`src/rtl/bus_fabric_if.sv`:
```
// rtl/bus_fabric_if.sv - master-side and peripheral-side signal bundle for bus_fabric
//
// Purpose: groups the request/response signals of every bus master and the
// shared select/data signals of every peripheral into one interface.
// Ports (signals):
//   m_request/m_address/m_size/m_write_enable/m_write_data : per-master request
//   m_read_data/m_ready/m_error                             : per-master response
//   s_address/s_size/s_write_data                           : latched access to peripherals
//   s_read_enables/s_write_enables                          : one-hot peripheral selects
//   s_read_datas/s_ready                                    : per-peripheral response
// Modports: fabric (the arbiter/decoder), master (requesters), slave (peripherals).
interface bus_fabric_if #(
  parameter int NUM_MASTERS     = 2,
  parameter int NUM_PERIPHERALS = 4
);
  typedef logic [1:0] mem_size_t;

  logic [NUM_MASTERS-1:0]     m_request;
  logic [31:0]                m_address      [NUM_MASTERS];
  mem_size_t                  m_size         [NUM_MASTERS];
  logic [NUM_MASTERS-1:0]     m_write_enable;
  logic [31:0]                m_write_data   [NUM_MASTERS];
  logic [31:0]                m_read_data    [NUM_MASTERS];
  logic [NUM_MASTERS-1:0]     m_ready;
  logic [NUM_MASTERS-1:0]     m_error;

  logic [31:0]                s_address;
  mem_size_t                  s_size;
  logic [31:0]                s_write_data;
  logic [NUM_PERIPHERALS-1:0] s_read_enables;
  logic [NUM_PERIPHERALS-1:0] s_write_enables;
  logic [31:0]                s_read_datas   [NUM_PERIPHERALS];
  logic [NUM_PERIPHERALS-1:0] s_ready;

  modport fabric (
    input  m_request, m_address, m_size, m_write_enable, m_write_data,
    output m_read_data, m_ready, m_error,
    output s_address, s_size, s_write_data, s_read_enables, s_write_enables,
    input  s_read_datas, s_ready
  );

  modport master (
    output m_request, m_address, m_size, m_write_enable, m_write_data,
    input  m_read_data, m_ready, m_error
  );

  modport slave (
    input  s_address, s_size, s_write_data, s_read_enables, s_write_enables,
    output s_read_datas, s_ready
  );
endinterface

```
`src/rtl/bus_fabric.sv`:
```
// rtl/bus_fabric.sv - registered round-robin arbiter and address decoder for the data bus
//
// Purpose: grants one of NUM_MASTERS requesters at a time (round-robin), decodes
// its address against per-peripheral base/mask pairs, drives a one-hot enable
// to the selected peripheral until it answers with s_ready or the access times
// out, then returns a one-cycle m_ready (with m_error for miss/timeout).
// Ports:
//   clock   : system clock, rising edge
//   n_reset : asynchronous active-low reset
//   bus     : bus_fabric_if.fabric, all master and peripheral signals
module bus_fabric #(
  parameter int          NUM_MASTERS     = 2,
  parameter int          NUM_PERIPHERALS = 4,
  parameter logic [31:0] BASE_ADDRESSES [NUM_PERIPHERALS] =
    '{32'h0000_0000, 32'h0001_0000, 32'h0002_0000, 32'h0003_0000},
  parameter logic [31:0] ADDRESS_MASKS  [NUM_PERIPHERALS] =
    '{32'hFFFF_0000, 32'hFFFF_0000, 32'hFFFF_0000, 32'hFFFF_0000},
  parameter int          TIMEOUT_CYCLES  = 16
) (
  input  logic          clock,
  input  logic          n_reset,
  bus_fabric_if.fabric  bus
);
  localparam int MW = (NUM_MASTERS > 1) ? $clog2(NUM_MASTERS) : 1;
  localparam int PW = (NUM_PERIPHERALS > 1) ? $clog2(NUM_PERIPHERALS) : 1;
  localparam int TW = $clog2(TIMEOUT_CYCLES + 1);

  typedef enum logic [1:0] {IDLE, ACCESS, RESPOND} state_t;

  state_t         state;
  logic [MW-1:0]  rr_ptr;
  logic [MW-1:0]  grant;
  logic [PW-1:0]  sel;
  logic           wr;
  logic [TW-1:0]  timer;

  logic           req_found;
  logic [MW-1:0]  req_idx;
  logic [MW-1:0]  cand;
  logic           dec_hit;
  logic [PW-1:0]  dec_idx;

  // First requester at or after the pointer, wrapping around.
  always_comb begin
    req_found = 1'b0;
    req_idx   = '0;
    cand      = '0;
    for (int i = 0; i < NUM_MASTERS; i++) begin
      cand = MW'((int'(rr_ptr) + i) % NUM_MASTERS);
      if (!req_found && bus.m_request[cand]) begin
        req_found = 1'b1;
        req_idx   = cand;
      end
    end
  end

  // Scanning downwards lets the lowest matching index overwrite the others.
  always_comb begin
    dec_hit = 1'b0;
    dec_idx = '0;
    for (int j = NUM_PERIPHERALS - 1; j >= 0; j--) begin
      if ((bus.m_address[req_idx] & ADDRESS_MASKS[j]) == BASE_ADDRESSES[j]) begin
        dec_hit = 1'b1;
        dec_idx = PW'(j);
      end
    end
  end

  always_ff @(posedge clock or negedge n_reset) begin
    if (!n_reset) begin
      state               <= IDLE;
      rr_ptr              <= '0;
      grant               <= '0;
      sel                 <= '0;
      wr                  <= 1'b0;
      timer               <= '0;
      bus.m_ready         <= '0;
      bus.m_error         <= '0;
      bus.s_address       <= '0;
      bus.s_size          <= '0;
      bus.s_write_data    <= '0;
      bus.s_read_enables  <= '0;
      bus.s_write_enables <= '0;
      for (int i = 0; i < NUM_MASTERS; i++) begin
        bus.m_read_data[i] <= '0;
      end
    end else begin
      // Response strobes are single-cycle by default.
      bus.m_ready <= '0;
      bus.m_error <= '0;
      case (state)
        IDLE: begin
          if (req_found) begin
            grant            <= req_idx;
            sel              <= dec_idx;
            wr               <= bus.m_write_enable[req_idx];
            bus.s_address    <= bus.m_address[req_idx];
            bus.s_size       <= bus.m_size[req_idx];
            bus.s_write_data <= bus.m_write_data[req_idx];
            if (dec_hit) begin
              state <= ACCESS;
              if (bus.m_write_enable[req_idx]) bus.s_write_enables[dec_idx] <= 1'b1;
              else                             bus.s_read_enables[dec_idx]  <= 1'b1;
            end else begin
              // Unmapped: answer straight away without touching any peripheral.
              state                    <= RESPOND;
              bus.m_ready[req_idx]     <= 1'b1;
              bus.m_error[req_idx]     <= 1'b1;
              bus.m_read_data[req_idx] <= '0;
            end
          end
        end
        ACCESS: begin
          timer <= timer + 1'b1;
          // A ready on the final counted cycle still completes successfully.
          if (bus.s_ready[sel]) begin
            state                  <= RESPOND;
            bus.s_read_enables     <= '0;
            bus.s_write_enables    <= '0;
            bus.m_ready[grant]     <= 1'b1;
            bus.m_read_data[grant] <= wr ? 32'h0 : bus.s_read_datas[sel];
          end else if (timer == TW'(TIMEOUT_CYCLES - 1)) begin
            state                  <= RESPOND;
            bus.s_read_enables     <= '0;
            bus.s_write_enables    <= '0;
            bus.m_ready[grant]     <= 1'b1;
            bus.m_error[grant]     <= 1'b1;
            bus.m_read_data[grant] <= '0;
          end
        end
        RESPOND: begin
          rr_ptr <= (grant == MW'(NUM_MASTERS - 1)) ? '0 : grant + 1'b1;
          timer  <= '0;
          state  <= IDLE;
        end
        default: state <= IDLE;
      endcase
    end
  end
endmodule
```
`src/flat_wrapper.sv`:
```
// flat-port wrapper written by rule: the top's interface ports become plain ports
module bus_fabric_flat 
#(
  parameter int          NUM_MASTERS     = 2,
  parameter int          NUM_PERIPHERALS = 4,
  parameter logic [31:0] BASE_ADDRESSES [NUM_PERIPHERALS] =
    '{32'h0000_0000, 32'h0001_0000, 32'h0002_0000, 32'h0003_0000},
  parameter logic [31:0] ADDRESS_MASKS  [NUM_PERIPHERALS] =
    '{32'hFFFF_0000, 32'hFFFF_0000, 32'hFFFF_0000, 32'hFFFF_0000},
  parameter int          TIMEOUT_CYCLES  = 16
)
  (clock, n_reset, bus_m_request, bus_m_address, bus_m_size, bus_m_write_enable, bus_m_write_data, bus_m_read_data, bus_m_ready, bus_m_error, bus_s_address, bus_s_size, bus_s_write_data, bus_s_read_enables, bus_s_write_enables, bus_s_read_datas, bus_s_ready);
  bus_fabric_if #(.NUM_MASTERS(NUM_MASTERS), .NUM_PERIPHERALS(NUM_PERIPHERALS)) bus_i ();
  input  logic clock;
  input  logic n_reset;
  input wire logic [$bits(bus_i.m_request)-1:0] bus_m_request;
  input wire logic [$bits(bus_i.m_address)-1:0] bus_m_address;
  input wire logic [$bits(bus_i.m_size)-1:0] bus_m_size;
  input wire logic [$bits(bus_i.m_write_enable)-1:0] bus_m_write_enable;
  input wire logic [$bits(bus_i.m_write_data)-1:0] bus_m_write_data;
  output wire logic [$bits(bus_i.m_read_data)-1:0] bus_m_read_data;
  output wire logic [$bits(bus_i.m_ready)-1:0] bus_m_ready;
  output wire logic [$bits(bus_i.m_error)-1:0] bus_m_error;
  output wire logic [$bits(bus_i.s_address)-1:0] bus_s_address;
  output wire logic [$bits(bus_i.s_size)-1:0] bus_s_size;
  output wire logic [$bits(bus_i.s_write_data)-1:0] bus_s_write_data;
  output wire logic [$bits(bus_i.s_read_enables)-1:0] bus_s_read_enables;
  output wire logic [$bits(bus_i.s_write_enables)-1:0] bus_s_write_enables;
  input wire logic [$bits(bus_i.s_read_datas)-1:0] bus_s_read_datas;
  input wire logic [$bits(bus_i.s_ready)-1:0] bus_s_ready;
  assign bus_i.m_request = bus_m_request;
  assign bus_i.m_address = {>>{bus_m_address}};
  assign bus_i.m_size = {>>{bus_m_size}};
  assign bus_i.m_write_enable = bus_m_write_enable;
  assign bus_i.m_write_data = {>>{bus_m_write_data}};
  assign bus_m_read_data = {>>{bus_i.m_read_data}};
  assign bus_m_ready = bus_i.m_ready;
  assign bus_m_error = bus_i.m_error;
  assign bus_s_address = bus_i.s_address;
  assign bus_s_size = bus_i.s_size;
  assign bus_s_write_data = bus_i.s_write_data;
  assign bus_s_read_enables = bus_i.s_read_enables;
  assign bus_s_write_enables = bus_i.s_write_enables;
  assign bus_i.s_read_datas = {>>{bus_s_read_datas}};
  assign bus_i.s_ready = bus_s_ready;
  bus_fabric #(.NUM_MASTERS(NUM_MASTERS), .NUM_PERIPHERALS(NUM_PERIPHERALS), .BASE_ADDRESSES(BASE_ADDRESSES), .ADDRESS_MASKS(ADDRESS_MASKS), .TIMEOUT_CYCLES(TIMEOUT_CYCLES)) u_core (.clock(clock), .n_reset(n_reset), .bus(bus_i));
endmodule
```
`config.mk`:
```
export PLATFORM = asap7
export DESIGN_NAME = bus_fabric_flat
export DESIGN_NICKNAME = d
export VERILOG_FILES = /design/src/rtl/bus_fabric_if.sv /design/src/rtl/bus_fabric.sv /design/src/flat_wrapper.sv
export SDC_FILE = /design/constraint.sdc
export NUM_CORES = 1
export LEC_CHECK = 0
export BUFFER_PORTS_ARGS = -buffer_cell BUFx3_ASAP7_75t_R
export CAP_MARGIN = 0
export CORE_MARGIN = 1
export CORE_UTILIZATION = 45
export CORNER = WC
export CTS_BUF_LIST = BUFx8_ASAP7_75t_R
export DETAILED_ROUTE_END_ITERATION = 10
export GPL_TIMING_DRIVEN = 0
export PLACE_DENSITY = 0.81
export SLEW_MARGIN = 0
export SYNTH_ARGS = -nofsm -noshare
export SYNTH_HDL_FRONTEND = slang
export SYNTH_SLANG_ARGS = --single-unit
```
`constraint.sdc`:
```
# times in ps, capacitances in fF
create_clock -name clock -period 435 [get_ports clock]
set_clock_uncertainty 10 [all_clocks]
set_input_delay 65.25 -clock clock [delete_from_list [all_inputs] [get_ports clock]]
set_output_delay 65.25 -clock clock [all_outputs]
set_load 1 [all_outputs]
```
### Word level (Yosys, flattened, before mapping)

Index checks and enable logic that the tools add are counted.

* memories kept: 0
* flip-flop bits (word level): 154
* memory bits (writable): 0
* memory bits (read-only): 0
* latch bits: 0
* input bits: 270
* logic and storage cells: 142

* order comparisons: 14
* add/subtract/negate cells: 3
* mux-type cells: 73
* bitwise logic cells: 9
* reductions and logical operators: 16
* $mul: 0
* eq/ne operators: 12
* shift-type cells: 0
* divide/modulo/power cells: 0

Operators by type and width (number)
* $mux 32: 11
* $mux 64: 4
* $and 64x64->64: 2
* $not 64->64: 2
* $pmux 64 s2: 1
* $bmux 32 s2: 1
* $bwmux 64: 1
* $demux 32 s1: 2
* $eq 16x2->1 const B: 2
* $logic_not 32->1: 1
* $mux 2: 16
* $mux 4: 8
* $mux 1: 19
* $eq 16x1->1 const B: 1
* $pmux 4 s2: 2
* $pmux 2 s2: 3
* $pmux 5 s2: 1
* $reduce_and 5->1: 2
* $lt 1x2->1 const B: 4
* $or 4x4->4: 2
* $logic_and 1x1->1: 6
* $lt 2x3->1 const B: 2
* $ne 2x1->1 const B: 3
* $add 5x1->5 const B: 1
* other kinds (21): 30

### Logic depth before layout (Yosys ltp)

Gate-level depths: netlist of run 1.

* word-level depth: 24
* gate-level depth with buffers: 10
* mapped depth without buffers: 6

### Least setup slack after synthesis of run 1

Ideal clock, no wire load.

* path kind: register to register
* from: register u_core.rr_ptr
* to: register, netlist name u_core.bus.m_read_data[34]
* arrival time: 441.0 ps
* cell stages (with the launch flop): 9
* path slack: -57.0 ps
* buffers on the path: 2
* cell sequence: DFFASRHQNx1 -> AND2x2 -> OR4x1 -> AO22x2 -> OR4x1 -> AND3x1 -> BUFx6f -> BUFx12f -> OAI22x1

* word-level cells in the longest chain between the ends: 17
* elaborated cells between the ends (all ways): 36

RTL lines
* start: declaration: RTL line bus_fabric.sv:31 `logic [MW-1:0] rr_ptr;`
* start signal: assignment: RTL line bus_fabric.sv:132 `rr_ptr <= (grant == MW'(NUM_MASTERS - 1)) ? '0 : grant + 1'b1;`
* $mux 1 (not written as such) (2 in a row): RTL line bus_fabric.sv:50 `if (!req_found && bus.m_request[cand]) begin`
* $mux 1: RTL line bus_fabric.sv:50
* $logic_not 1->1: RTL line bus_fabric.sv:50
* $logic_and 1x1->1: RTL line bus_fabric.sv:50
* $mux 1: RTL line bus_fabric.sv:50
* $not 1->2 (not written as such): RTL line bus_fabric.sv:62, bus_fabric.sv:109
* $mux 32 (not written as such) (3 in a row): RTL line bus_fabric.sv:62 `if ((bus.m_address[req_idx] & ADDRESS_MASKS[j]) == BASE_ADDRESSES[j]) begin`
* $eq 16x2->1: RTL line bus_fabric.sv:62
* $mux 1 (4 in a row): RTL line bus_fabric.sv:62
* $ne 2x2->1 (no source line)
* $reduce_and 4->1 (no source line)

Parallel ways exist; a longest one is shown, timed or not. The select of a mux whose other input is x is not followed.
A chain may end at the register's enable or synchronous reset.

### Worst setup path in the final report of run 1

* from: register u_core.rr_ptr
* to: register, netlist name u_core.bus.m_read_data[15]

* word-level cells in the longest chain between the ends: 17
* elaborated cells between the ends (all ways): 36

RTL lines (RTL line)
* $mux 1 (not written as such) (2 in a row): bus_fabric.sv:50
* $mux 1: bus_fabric.sv:50
* $logic_not 1->1: bus_fabric.sv:50
* $logic_and 1x1->1: bus_fabric.sv:50
* $mux 1: bus_fabric.sv:50
* $not 1->2 (not written as such): bus_fabric.sv:62, bus_fabric.sv:109
* $mux 32 (not written as such) (3 in a row): bus_fabric.sv:62
* $eq 16x2->1: bus_fabric.sv:62
* $mux 1 (4 in a row): bus_fabric.sv:62
* $ne 2x2->1 (no source line)
* $reduce_and 4->1 (no source line)

Parallel ways exist; a longest one is shown, timed or not. The select of a mux whose other input is x is not followed.

==> results by group, run 1 <==
Outcome
  – Status: finished, violations left
  – Violated checks: negative setup slack

Global route
  – First-pass GRT wire length: around 6300 µm
  – Grt ovf: 0
  – All-Layer GR Usage: 0.139
  – Largest net degree at the start of global routing: 71
  – Vias in the first global route: roughly 12000

Cells and area
  – Fillers: between 1000 and 1500
  – Commonest non-fill, non-tap cell in the layout: BUFx3
  – Most frequent cells in the layout: BUFx3 (433), INVx1 (231), DFFASRHQNx1 (154), TIEHIx1 (154), BUFx2 (135)
  – Fraction of layout cells with a size suffix above 1: 0.510
  – Nets: 1939
  – Area grow syn2layout: 54.5%
  – Antenna diodes: 0
  – Fin area: ~200 µm²
  – Non-Filler Instances: roughly 1800
  – Utilization after layout: 0.705

Clock tree
  – H-tree Lvls: 4
  – Num Clock Sinks: around 150
  – TritonCTS clock tree: done
  – Clk slew on worst S/H paths: 30 ps
  – Clock Tree Buf Depth: 2
  – Total CTS buffers: 17
  – Insertion delay to the later sink of the worst-skew pair: 93 ps
  – CTS Root Cell: BUFx8

Pwr
  – Leakage: ~2500 nW
  – P per Cell Area: roughly 4600 nW/µm²
  – Peak supply drop: about 2.5 mV

Placed design
  – # placed instances: between 1500 and 2000
  – Post-Place Cell Area: roughly 180 µm²
  – Routability cong.: just under 0.6
  – PortBufs: 410
  – HPWL Detailed: between 3000 and 4000 µm

Routing
  – Wire length on M2: 1330 µm
  – Post-DR vias/cell: a little over 7
  – DRC Markers: 0
  – Initial DRT Pass Iterations: 4
  – Initial DRC Count: ~300
  – Routed wl M3: 2050 µm
  – Post-DRT Antenna Nets: 0
  – Routed WL per cell: about 2.4 µm
  – Vias: 12700
  – Final WL: approximately 4300 µm
  – M4 WL: between 500 and 600 µm

Timing
  – Fin. max-slew vios: 0
  – Final Cycle Share: 1.12
  – Normalized max-slew margin: 0.223
  – Final hold violations: 0
  – Setup ws final: -51.7 ps
  – Worst hold slack: roughly 1.0 ps
  – Min Clock Period, post-route: around 490 ps
  – Fmax: 2.05 GHz
  – RSZ-0062 raised after global routing: true
  – Setup violators final: 78
  – Setup TNS: -3169 ps
  – Worst slew pin tran: about 250 ps

Floorplan
  – # rows: 62
  – DIE WIDTH: between 15 and 20 µm
  – IO Pins: around 410
  – Placeable core area: 283 µm²
  – Die Y: 18.9 µm
  – Starting Density: 0.457
  – Die area: ~360 µm²

Critical path
  – CP Class: reg2reg
  – CP max FO: 5
  – Worst endpoint required time: between 400 and 500 ps
  – CP startpoint kind: flip-flop
  – CP arrival: 533 ps
  – Crit. End Element: flip-flop

Logic synthesis
  – Synth Warn #: 1
  – Mapped cell area: approximately 130 µm²
  – Synth top area share: 0.452
  – Synthesized flop and latch total: about 150
  – Sequential share of the synthesized area: 0.452
  – Mapped Cells: 933
  – Yosys top cell by area: DFFASRHQNx1
  – Syn_area_per_cell: 0.138 µm²
  – Top cells by area, synth: DFFASRHQNx1 (45%), INVx1 (7.9%), OAI22x1 (7.3%)
  – Post-synthesis cell type count: 33

Min path
  – Min-Delay Path Class: in2reg

Run
  – Max-cap viol count: 0
==> report_power, final <==
part / switching [mW] / internal, mW
combinational: 0.156 / 0.195
sequential: 0.0149 / 0.280
clock: 0.140 / 0.136
total: 0.311 / 0.611
==> metrics by stage <==
| step | setup slack, ps | total power [mW] |
|---|---|---|
| 6_report | -51.7 | 0.925 |
| 5_1_grt | -64.7 | 0.952 |
| 4_1_cts | -50.1 | 0.900 |
| 3_5_place_dp | -111 | 0.597 |
| 3_3_place_gp | -112 | 0.592 |
| 2_1_floorplan | -45.9 | 0.464 |
==> state kept, by name (all words and copies together) (netlist names) <==
signal	flops
u_core.wr	1
u_core.state	2
u_core.grant	1
u_core.bus.m_ready	2
u_core.bus.s_read_enables	4
u_core.bus.m_read_data	64
u_core.bus.s_write_enables	4
u_core.bus.s_size	2
u_core.bus.s_address	32
u_core.bus.m_error	2
u_core.timer	5
u_core.bus.s_write_data	32
u_core.sel	2
u_core.rr_ptr	1
==> critical path, stage by stage, from the launching register on <==
cell and delay, ps:
DFFASRHQNx1 96, AND2x2 45, OR4x1 55, AO22x2 48
OR2x2 46, AO32x1 56, BUFx6f 39, BUFx12f 31
OAI22x1 22
==> cells in the mapped netlist <==
| library cell | n |
|---|---|
| AND2x2 | 14 |
| AND3x1 | 12 |
| AND5x1 | 1 |
| AO21x1 | 21 |
| AO221x1 | 2 |
| AO222x2 | 50 |
| AO22x1 | 3 |
| AO22x2 | 11 |
| AO32x1 | 3 |
| AOI211x1 | 1 |
| AOI21x1 | 22 |
| BUFx12f | 3 |
| BUFx2 | 58 |
| BUFx3 | 7 |
| BUFx6f | 4 |
| BUFx8 | 1 |
| DFFASRHQNx1 | 154 |
| INVx1 | 233 |
| INVx2 | 1 |
| NAND2x1 | 105 |
| NAND3x1 | 1 |
| NOR2x1 | 4 |
| OA211x2 | 80 |
| OA21x2 | 6 |
| OAI21x1 | 4 |
| OAI22x1 | 65 |
| OR2x2 | 7 |
| OR2x4 | 2 |
| OR3x1 | 39 |
| OR4x1 | 16 |
| OR5x1 | 1 |
| TIEHIx1 | 1 |
| XNOR2x2 | 1 |
==> logic make-up after synthesis <==
group | share of synthesized area
DFF | 0.452
xor gates and xnor gates | 0.00124
other | 0.000339
buffers and inverters | 0.129
AOI/OAI and AO/OA | 0.278
and+or+nand+nor | 0.140
==> routing by layer <==
layer	global-route usage	vias to the layer above	share of wire
M2	0.297	6588	0.31
M4	0.0443	334	0.14
M3	0.271	1321	0.47
M6	0	0	0
M1	-	4499	-
M5	0.0734	0	0.087
M7	0	-	0
==> final cells by class <==
class                           count  area (µm²)  share of cell area
Clock buffer                       20        3.50              0.0175
Sequential cell                   154        58.4               0.292
Buffer                             72        9.39              0.0470
Tie cell                          154        6.74              0.0337
Inverter                          234        10.3              0.0515
Multi-Input combinational cell    473        55.5               0.278
Tap cell                          124        3.62              0.0181
Clock inverter                     12        1.92             0.00964
Timing Repair Buffer              563        50.3               0.252
==> timing repair <==
action	CTS	global route
pin swaps	31	36
endpoints found under the setup margin	144	140
gates resized for setup	83	67
setup buffers	31	19
gates cloned	5	7
hold buffers	58	35
endpoints found under the hold margin	81	34
==> final timing paths <==
kind / start / to / slack (ps) / depth (start not counted)
max in group asynchronous: n_reset / u_core.bus.m_read_data[16] / 273 / 4
hold reg to reg: u_core.bus.m_read_data[25] / u_core.bus.m_read_data[25] / 72 / 1
min in group asynchronous: n_reset / u_core.bus.s_address[29] / 8 / 3
hold / removal: bus_m_write_data[30] / u_core.bus.s_write_data[30] / 1 / 2
setup / recovery: u_core.rr_ptr / u_core.bus.m_read_data[15] / -52 / 8
setup reg to reg: u_core.rr_ptr / u_core.bus.m_read_data[15] / -52 / 8
(Power assumes the default switching activity.)
==> run 2: changes to the inputs <==
ABC_AREA = 1   (was unset)
CELL_PAD_IN_SITES_DETAIL_PLACEMENT = 0   (was unset)
CELL_PAD_IN_SITES_GLOBAL_PLACEMENT = 1   (was unset)
CORE_UTILIZATION = 37   (was 45)
PLACE_DENSITY = 0.83   (was 0.81)
==> run 2 against run 1 <==
  * The flow still finishes with violations (negative setup slack)
  * Clock power decreased by 6%
  * Worst hold slack better by 9.8 ps
  * Sequential cell count is the same
  * Cell area up 16%
  * Sequential power increased by 43%
  * Die area rose by 45%
  * Register-to-register slack worse by 76 ps
  * Synthesized cell count up 29%
  * Clock-buffer cell count shrank 2
  * Maximum frequency decreased by 13%
  * Critical path type unchanged
  * Critical endpoint is now u_core.bus.m_read_data[24]
  * Largest power group unchanged
==> results by group, run 2 <==
Outcome
  – Status: finished, violations left
  – Violated checks: negative setup slack

Clock tree
  – Num Clock Sinks: 154 (unchanged)
  – H-tree Lvls: 4 (unchanged)
  – Clk slew on worst S/H paths: 25 ps (-5 ps)
  – Clock Tree Buf Depth: 2 (unchanged)
  – Total CTS buffers: 17 (unchanged)
  – Insertion delay to the later sink of the worst-skew pair: 94 ps (about the same)
  – TritonCTS clock tree: done
  – CTS Root Cell: BUFx8

Critical path
  – CP most frequent cell: NAND2x2
  – CP startpoint kind: flip-flop
  – CP cell instances: NAND2x2 -> BUFx3 -> AO21x1 -> NAND2x1 -> NAND2x1 -> NOR2x2 -> NAND2x2 -> NOR2x2 -> AOI21x1 -> BUFx6f -> INVx8 -> BUFx12f -> OAI21x1 -> NAND2x2
  – CP max FO: 10 (+5)
  – Worst endpoint required time: 510 ps (+28 ps)
  – CP Class: reg2reg
  – CP arrival: 638 ps (+104 ps)
  – Slowest CP cell: DFFASRHQNx1
  – Worst path bufs/invs: 4 (+2)
  – Crit. End Element: flip-flop
  – Max stage delay on crit path: 121 ps (+25 ps)
  – Delay-heaviest family, CP: simple AND/OR/NAND/NOR gates

Routing
  – Final WL: 5060 µm (+16%)
  – Initial DRT Pass Iterations: 4 (unchanged)
  – Routed WL per cell: 2.39 µm (-0.62%)
  – Vias: 14500 (+14%)
  – Initial DRC Count: 305 (+2.0%)
  – Post-DRT Antenna Nets: 0 (unchanged)
  – DRC Markers: 0 (unchanged)
  – Post-DR vias/cell: 6.84 (-3.0%)

Logic synthesis
  – Post-synthesis cell type count: 34 (+3.0%)
  – Synth Warn #: 1 (unchanged)
  – Asr flop ratio synth: 1.00 (unchanged)
  – Ys flop type: DFFASRHQNx1
  – Top cells by area, synth: DFFASRHQNx1 (36%), OAI21x1 (13%), NAND3x1 (6.4%)
  – Syn_area_per_cell: 0.133 µm² (-3.6%)
  – Most numerous cell in the Yosys netlist: INVx1
  – Yosys top cell by area: DFFASRHQNx1
  – Synthesized flop and latch total: 154 (unchanged)
  – Synth top area share: 0.363 (-0.0889)
  – Mapped cell area: 161 µm² (+24%)
  – Synth cell count leaders: INVx1 (209), OAI21x1 (186), DFFASRHQNx1 (154), NOR2x1 (99), NAND2x1 (81)
  – Mapped Cells: 1205 (+29%)
  – Sequential share of the synthesized area: 0.363 (-0.0889)

Floorplan
  – Starting Density: 0.377 (-0.0796)
  – DIE WIDTH: 22.8 µm (+21%)
  – Die Y: 22.8 µm (+21%)
  – IO Pins: 412 (unchanged)
  – # rows: 76 (+23%)
  – Placeable core area: 427 µm² (+51%)
  – Die area: 522 µm² (+45%)

Timing
  – Final Cycle Share: 1.29 (+0.174)
  – Final hold violations: 0 (unchanged)
  – RSZ-0062 raised after global routing: true
  – Fin. max-slew vios: 0 (unchanged)
  – Setup violators final: 132 (+69%)
  – Min Clock Period, post-route: 562 ps (+75.7 ps)
  – Setup ws final: -127 ps (-75.7 ps)
  – Worst hold slack: 10.8 ps (+9.75 ps)
  – Fmax: 1.78 GHz (-13%)
  – Worst slew pin tran: 199 ps (-49.8 ps)
  – Setup TNS: -12030 ps (-8861 ps)
  – Normalized max-slew margin: 0.378 (+0.156)

Cells and area
  – Largest Register: u_core.bus.m_read_data
  – Antenna diodes: 0 (unchanged)
  – Utilization after layout: 0.542 (-0.164)
  – Top Registers: u_core.bus.m_read_data x64, u_core.bus.s_address x32, u_core.bus.s_write_data x32
  – Commonest non-fill, non-tap cell in the layout: BUFx3
  – Fin area: 231 µm² (+16%)
  – Fillers: 2262 (+67%)
  – Non-Filler Instances: 2117 (+17%)
  – Fraction of layout cells with a size suffix above 1: 0.416 (-0.0937)
  – Nets: 2222 (+15%)
  – Most frequent cells in the layout: BUFx3 (437), INVx1 (206), OAI21x1 (186)
  – Max reg flops: 64 (unchanged)
  – Area grow syn2layout: 43.7%

Global route
  – Vias in the first global route: 13800 (+18%)
  – Largest net degree at the start of global routing: 60 (-15%)
  – First-pass GRT wire length: 7630 µm (+21%)
  – Grt ovf: 0 (unchanged)
  – All-Layer GR Usage: 0.115 (-0.0240)

Pwr
  – Total power: 1.53 mW (+66%)
  – P per Cell Area: 6640 nW/µm² (+43%)
  – Leakage: 2830 nW (+14%)
  – Peak supply drop: 3.63 mV (+46%)

Placed design
  – HPWL Detailed: 3910 µm (+22%)
  – Pre-CTS WS: -206 ps (-94.3 ps)
  – Routability cong.: 0.588 (+0.82%)
  – PortBufs: 411 (+0.24%)
  – Post-Place Cell Area: 209 µm² (+18%)
  – # placed instances: 1923 (+19%)

Min path
  – Min-Delay Path Class: in2async

Run
  – Max-cap viol count: 0 (unchanged)
## run 2: worst reg2reg max path, stage by stage, from the launching register on
cell and delay (ps):
DFFASRHQNx1 121, NAND2x2 56, BUFx3 41, AO21x1 31, NAND2x1 17, NAND2x1 25
NOR2x2 26, NAND2x2 28, NOR2x2 22, AOI21x1 23, BUFx6f 47, INVx8 25
BUFx12f 33, OAI21x1 34, NAND2x2 15
## run 2: report_power, final
group | internal (mW) | switching, mW
registers | 0.368 | 0.0553
clock network | 0.123 | 0.136
logic | 0.412 | 0.436
## run 2: cell families (layout without fill, tap and decap cells)
group	count (synthesis)	after routing	share of synthesized area
other	1	154	0.000272
XOR/XNOR	1	1	0.000997
buffers and inverters	304	911	0.108
AND/OR/NAND/NOR	319	319	0.211
AO/OA/AOI/OAI	426	426	0.317
flip-flops	154	154	0.363
## run 2: layer usage
layer | part of all wire | up-vias | routed length (µm) | track usage
M7 | 0 | - | 0 | 0
M6 | 0 | 0 | 0 | 0
M5 | 0.066 | 0 | 336 | 0.0475
M4 | 0.091 | 306 | 463 | 0.0360
M3 | 0.48 | 987 | 2450 | 0.232
M2 | 0.36 | 7834 | 1820 | 0.245
M1 | - | 5358 | - | -
## run 2: final timing paths
kind,startpoint,slack (ps),end,cells after the start
setup / recovery,u_core.rr_ptr,-127,u_core.bus.m_read_data[24],14
hold / removal,n_reset,11,u_core.bus.s_address[23],3
setup reg to reg,u_core.rr_ptr,-127,u_core.bus.m_read_data[24],14
hold reg to reg,u_core.bus.m_read_data[55],73,u_core.bus.m_read_data[55],1
max in group asynchronous,n_reset,246,u_core.bus.s_write_data[3],5
min in group clock,bus_m_address[58],16,u_core.bus.s_address[26],4
## run 2: area by class of cell
cell class / count / area, µm² / area share
sequential: 154 / 58.4 / 0.253
clock inverter: 14 / 1.44 / 0.00625
clock buffer: 18 / 3.15 / 0.0136
buffer: 90 / 10.1 / 0.0439
tap: 152 / 4.43 / 0.0192
inverter: 213 / 9.59 / 0.0415
multi-input combinational: 746 / 86.3 / 0.373
tie: 154 / 6.74 / 0.0292
timing repair buffer: 576 / 50.9 / 0.220
## run 2: repair_timing
action / in CTS / in global routing
hold buffers: 103 / 0
gates cloned: 5 / 5
setup buffers: 33 / 18
pin swaps: 29 / 21
setup endpoints to repair: 149 / 149
hold endpoints to repair: 94 / 0
gates resized for setup: 57 / 74
==> run 3: changes to the inputs <==
BUFFER_PORTS_ARGS = unset   (was -buffer_cell BUFx3_ASAP7_75t_R)
CORE_UTILIZATION = 45   (was 37)
DONT_BUFFER_PORTS = 1   (was unset)
==> run 3 against run 2 <==
  * Die area decreased by 16%
  * The flow still finishes with violations (negative setup slack)
  * Critical path type unchanged
  * Highest routed layer is now M7
  * Worst hold slack lost 5.7 ps
  * Sequential share of layout area up 3.8 points
==> results by group, run 3 (synthesis results as in run 2) <==
Routing
  – Post-DRT Antenna Nets: 0 (unchanged)
  – Initial DRT Pass Iterations: 4 (unchanged)
  – Routed WL per cell: 2.60 µm (+8.8%)
  – Initial DRC Count: 300 (-1.6%)
  – Vias: 13500 (-6.6%)
  – Final WL: 4720 µm (-6.8%)
  – Post-DR vias/cell: 7.46 (+9.1%)
  – DRC Markers: 0 (unchanged)

Clock tree
  – Insertion delay to the later sink of the worst-skew pair: 93 ps (about the same)
  – Clock Tree Buf Depth: 2 (unchanged)
  – Num Clock Sinks: 154 (unchanged)
  – CTS Root Cell: BUFx8
  – H-tree Lvls: 4 (unchanged)
  – Clk slew on worst S/H paths: 27 ps (about the same)
  – Total CTS buffers: 17 (unchanged)
  – TritonCTS clock tree: done

Floorplan
  – Die area: 437 µm² (-16%)
  – Placeable core area: 351 µm² (-18%)
  – DIE WIDTH: 20.9 µm (-8.5%)
  – IO Pins: 412 (unchanged)
  – Starting Density: 0.458 (+0.0811)
  – Die Y: 20.9 µm (-8.5%)
  – # rows: 69 (-9.2%)

Pwr
  – P per Cell Area: 6750 nW/µm² (+1.7%)
  – Peak supply drop: 2.61 mV (-28%)
  – Flop pwr share: 0.314 (+0.038)
  – Comb pwr share: 0.503 (-0.052)
  – Sw power: 593 µW (-5.6%)
  – Internal: 760 µW (-16%)
  – Leakage: 2120 nW (-25%)
  – Clock share of power: 0.183 (+0.014)
  – Sw Share: 0.437 (+0.0278)

Cells and area
  – Area grow syn2layout: 24.8%
  – Fraction of layout cells with a size suffix above 1: 0.311 (-0.105)
  – Max reg flops: 64 (unchanged)
  – Commonest non-fill, non-tap cell in the layout: BUFx2
  – Utilization after layout: 0.572 (+0.0301)
  – Largest Register: u_core.bus.m_read_data
  – Most frequent cells in the layout: BUFx2 (315), INVx1 (204), OAI21x1 (186)
  – Antenna diodes: 0 (unchanged)
  – Top Registers: u_core.bus.m_read_data x64, u_core.bus.s_address x32, u_core.bus.s_write_data x32
  – Fillers: 1757 (-22%)
  – Nets: 1932 (-13%)

Timing
  – Final Cycle Share: 1.27 (-0.0184)
  – RSZ-0062 raised after global routing: true
  – Setup ws final: -119 ps (+7.99 ps)
  – Min Clock Period, post-route: 554 ps (-7.99 ps)
  – Normalized max-slew margin: 0.632 (+0.254)
  – Worst hold slack: 5.06 ps (-5.72 ps)
  – Fin. max-slew vios: 0 (unchanged)
  – Final hold violations: 0 (unchanged)
  – Setup violators final: 130 (-1.5%)
  – Worst slew pin tran: 118 ps (-81.3 ps)
  – Fmax: 1.80 GHz (+1.4%)

Min path
  – Min-Delay Path Class: in2reg

Placed design
  – Routability cong.: 0.588 (about the same)
  – Pre-CTS WS: -192 ps (+13.5 ps)
  – PortBufs: 0 (-100%)
  – HPWL Detailed: 3340 µm (-15%)

Critical path
  – Delay-heaviest family, CP: simple AND/OR/NAND/NOR gates
  – Crit. End Element: flip-flop
  – CP max FO: 10 (unchanged)
  – CP startpoint kind: flip-flop
  – Worst endpoint required time: 487 ps (-23 ps)
  – Worst path bufs/invs: 4 (unchanged)
  – Max stage delay on crit path: 119 ps (-2 ps)
  – Slowest CP cell: DFFASRHQNx1
  – CP Class: reg2reg
  – CP cell instances: NAND2x2 -> BUFx6f -> NAND3x1 -> NAND2x1 -> NAND2x1 -> NOR2x2 -> NAND2x2 -> NOR2x2 -> AOI21x1 -> BUFx6f -> INVx8 -> BUFx12f -> OAI21x1 -> NAND2x1
  – CP most frequent cell: NAND2x1
  – CP arrival: 606 ps (-31 ps)

Outcome
  – Violated checks: negative setup slack
  – Status: finished, violations left

Global route
  – All-Layer GR Usage: 0.127 (+0.0123)
  – Largest net degree at the start of global routing: 155 (+160%)
  – Vias in the first global route: 12700 (-8.4%)
  – Grt ovf: 0 (unchanged)
  – First-pass GRT wire length: 6920 µm (-9.3%)

Run
  – Max-cap viol count: 0 (unchanged)
[run 3: cell count changes in the layout (fill, tap and decap cells not counted), moves of 4 or more]
cell     before  now
INVx2         7   11
BUFx2       173  315
BUFx6f       33   25
BUFx12f      14    7
BUFx3       437   17
[run 3: power groups by stage]
stage | Clock, mW | Sequential (mW) | Combinational (mW)
4_1_cts | 0.252 | 0.424 | 0.642
5_1_grt | 0.263 | 0.430 | 0.711
3_5_place_dp | 0 | 0.431 | 0.557
2_1_floorplan | 0 | 0.424 | 0.478
6_report | 0.248 | 0.426 | 0.681
3_3_place_gp | 0 | 0.429 | 0.554
[run 3: timing repair]
| action | in CTS | in global routing |
|---|---|---|
| hold endpoints to repair | 222 | 49 |
| pin swaps | 18 | 20 |
| gates cloned | 4 | 1 |
| hold buffers | 224 | 7 |
| setup buffers | 32 | 16 |
| setup endpoints to repair | 149 | 149 |
[run 3: final timing paths]
| path | from | endpoint | slack (ps) | cells past startpoint |
|---|---|---|---|---|
| worst max-delay path | u_core.rr_ptr | u_core.bus.m_read_data[44] | -119 | 14 |
| worst min-delay path | bus_s_read_datas[47] | u_core.bus.m_read_data[15] | 5 | 4 |
| worst max register to register | u_core.rr_ptr | u_core.bus.m_read_data[44] | -119 | 14 |
| worst min register to register | u_core.bus.m_read_data[52] | u_core.bus.m_read_data[52] | 72 | 1 |
| max in group asynchronous | n_reset | u_core.bus.m_read_data[32] | 342 | 3 |
| min in group asynchronous | n_reset | u_core.timer[4] | 18 | 3 |
[run 3: per-layer routing]
layer	track usage	part of all wire	vias up	wire, µm
M1	-	-	4780	-
M5	0.0539	0.073	2	344
M4	0.0467	0.12	318	586
M7	0.00155	0.0015	-	7
M2	0.263	0.32	7249	1510
M3	0.258	0.48	1182	2270
M6	0	0	2	0
[run 3: stage by stage]
step           cell area [µm²]  setup TNS, ps  std cells  power [mW]
2_1_floorplan              168          -8402       1358       0.902
5_1_grt                    201         -12048       1813        1.40
3_3_place_gp               172         -17337       1496       0.983
6_report                   201          -9836       1813        1.36
4_1_cts                    197         -11387       1788        1.32
3_5_place_dp               172         -17492       1496       0.988
[run 3: worst reg2reg max path, delay by kind of cell (launching register included)]
kind / cells / stage delay, ps
and+or+nand+nor: 8 / 207
AOI/OAI and AO/OA: 2 / 38
buffers and inverters: 4 / 150
DFF: 1 / 119
[run 3: cell type report]
cell class	count	area, µm²	area share
buffer	91	9.21	0.0459
clock buffer	17	2.97	0.0148
clock inverter	15	1.44	0.00719
inverter	213	9.58	0.0477
multi-input combinational	746	85.5	0.426
sequential	154	58.4	0.291
tap	138	4.02	0.0200
tie	154	6.74	0.0336
timing repair buffer	285	22.9	0.114
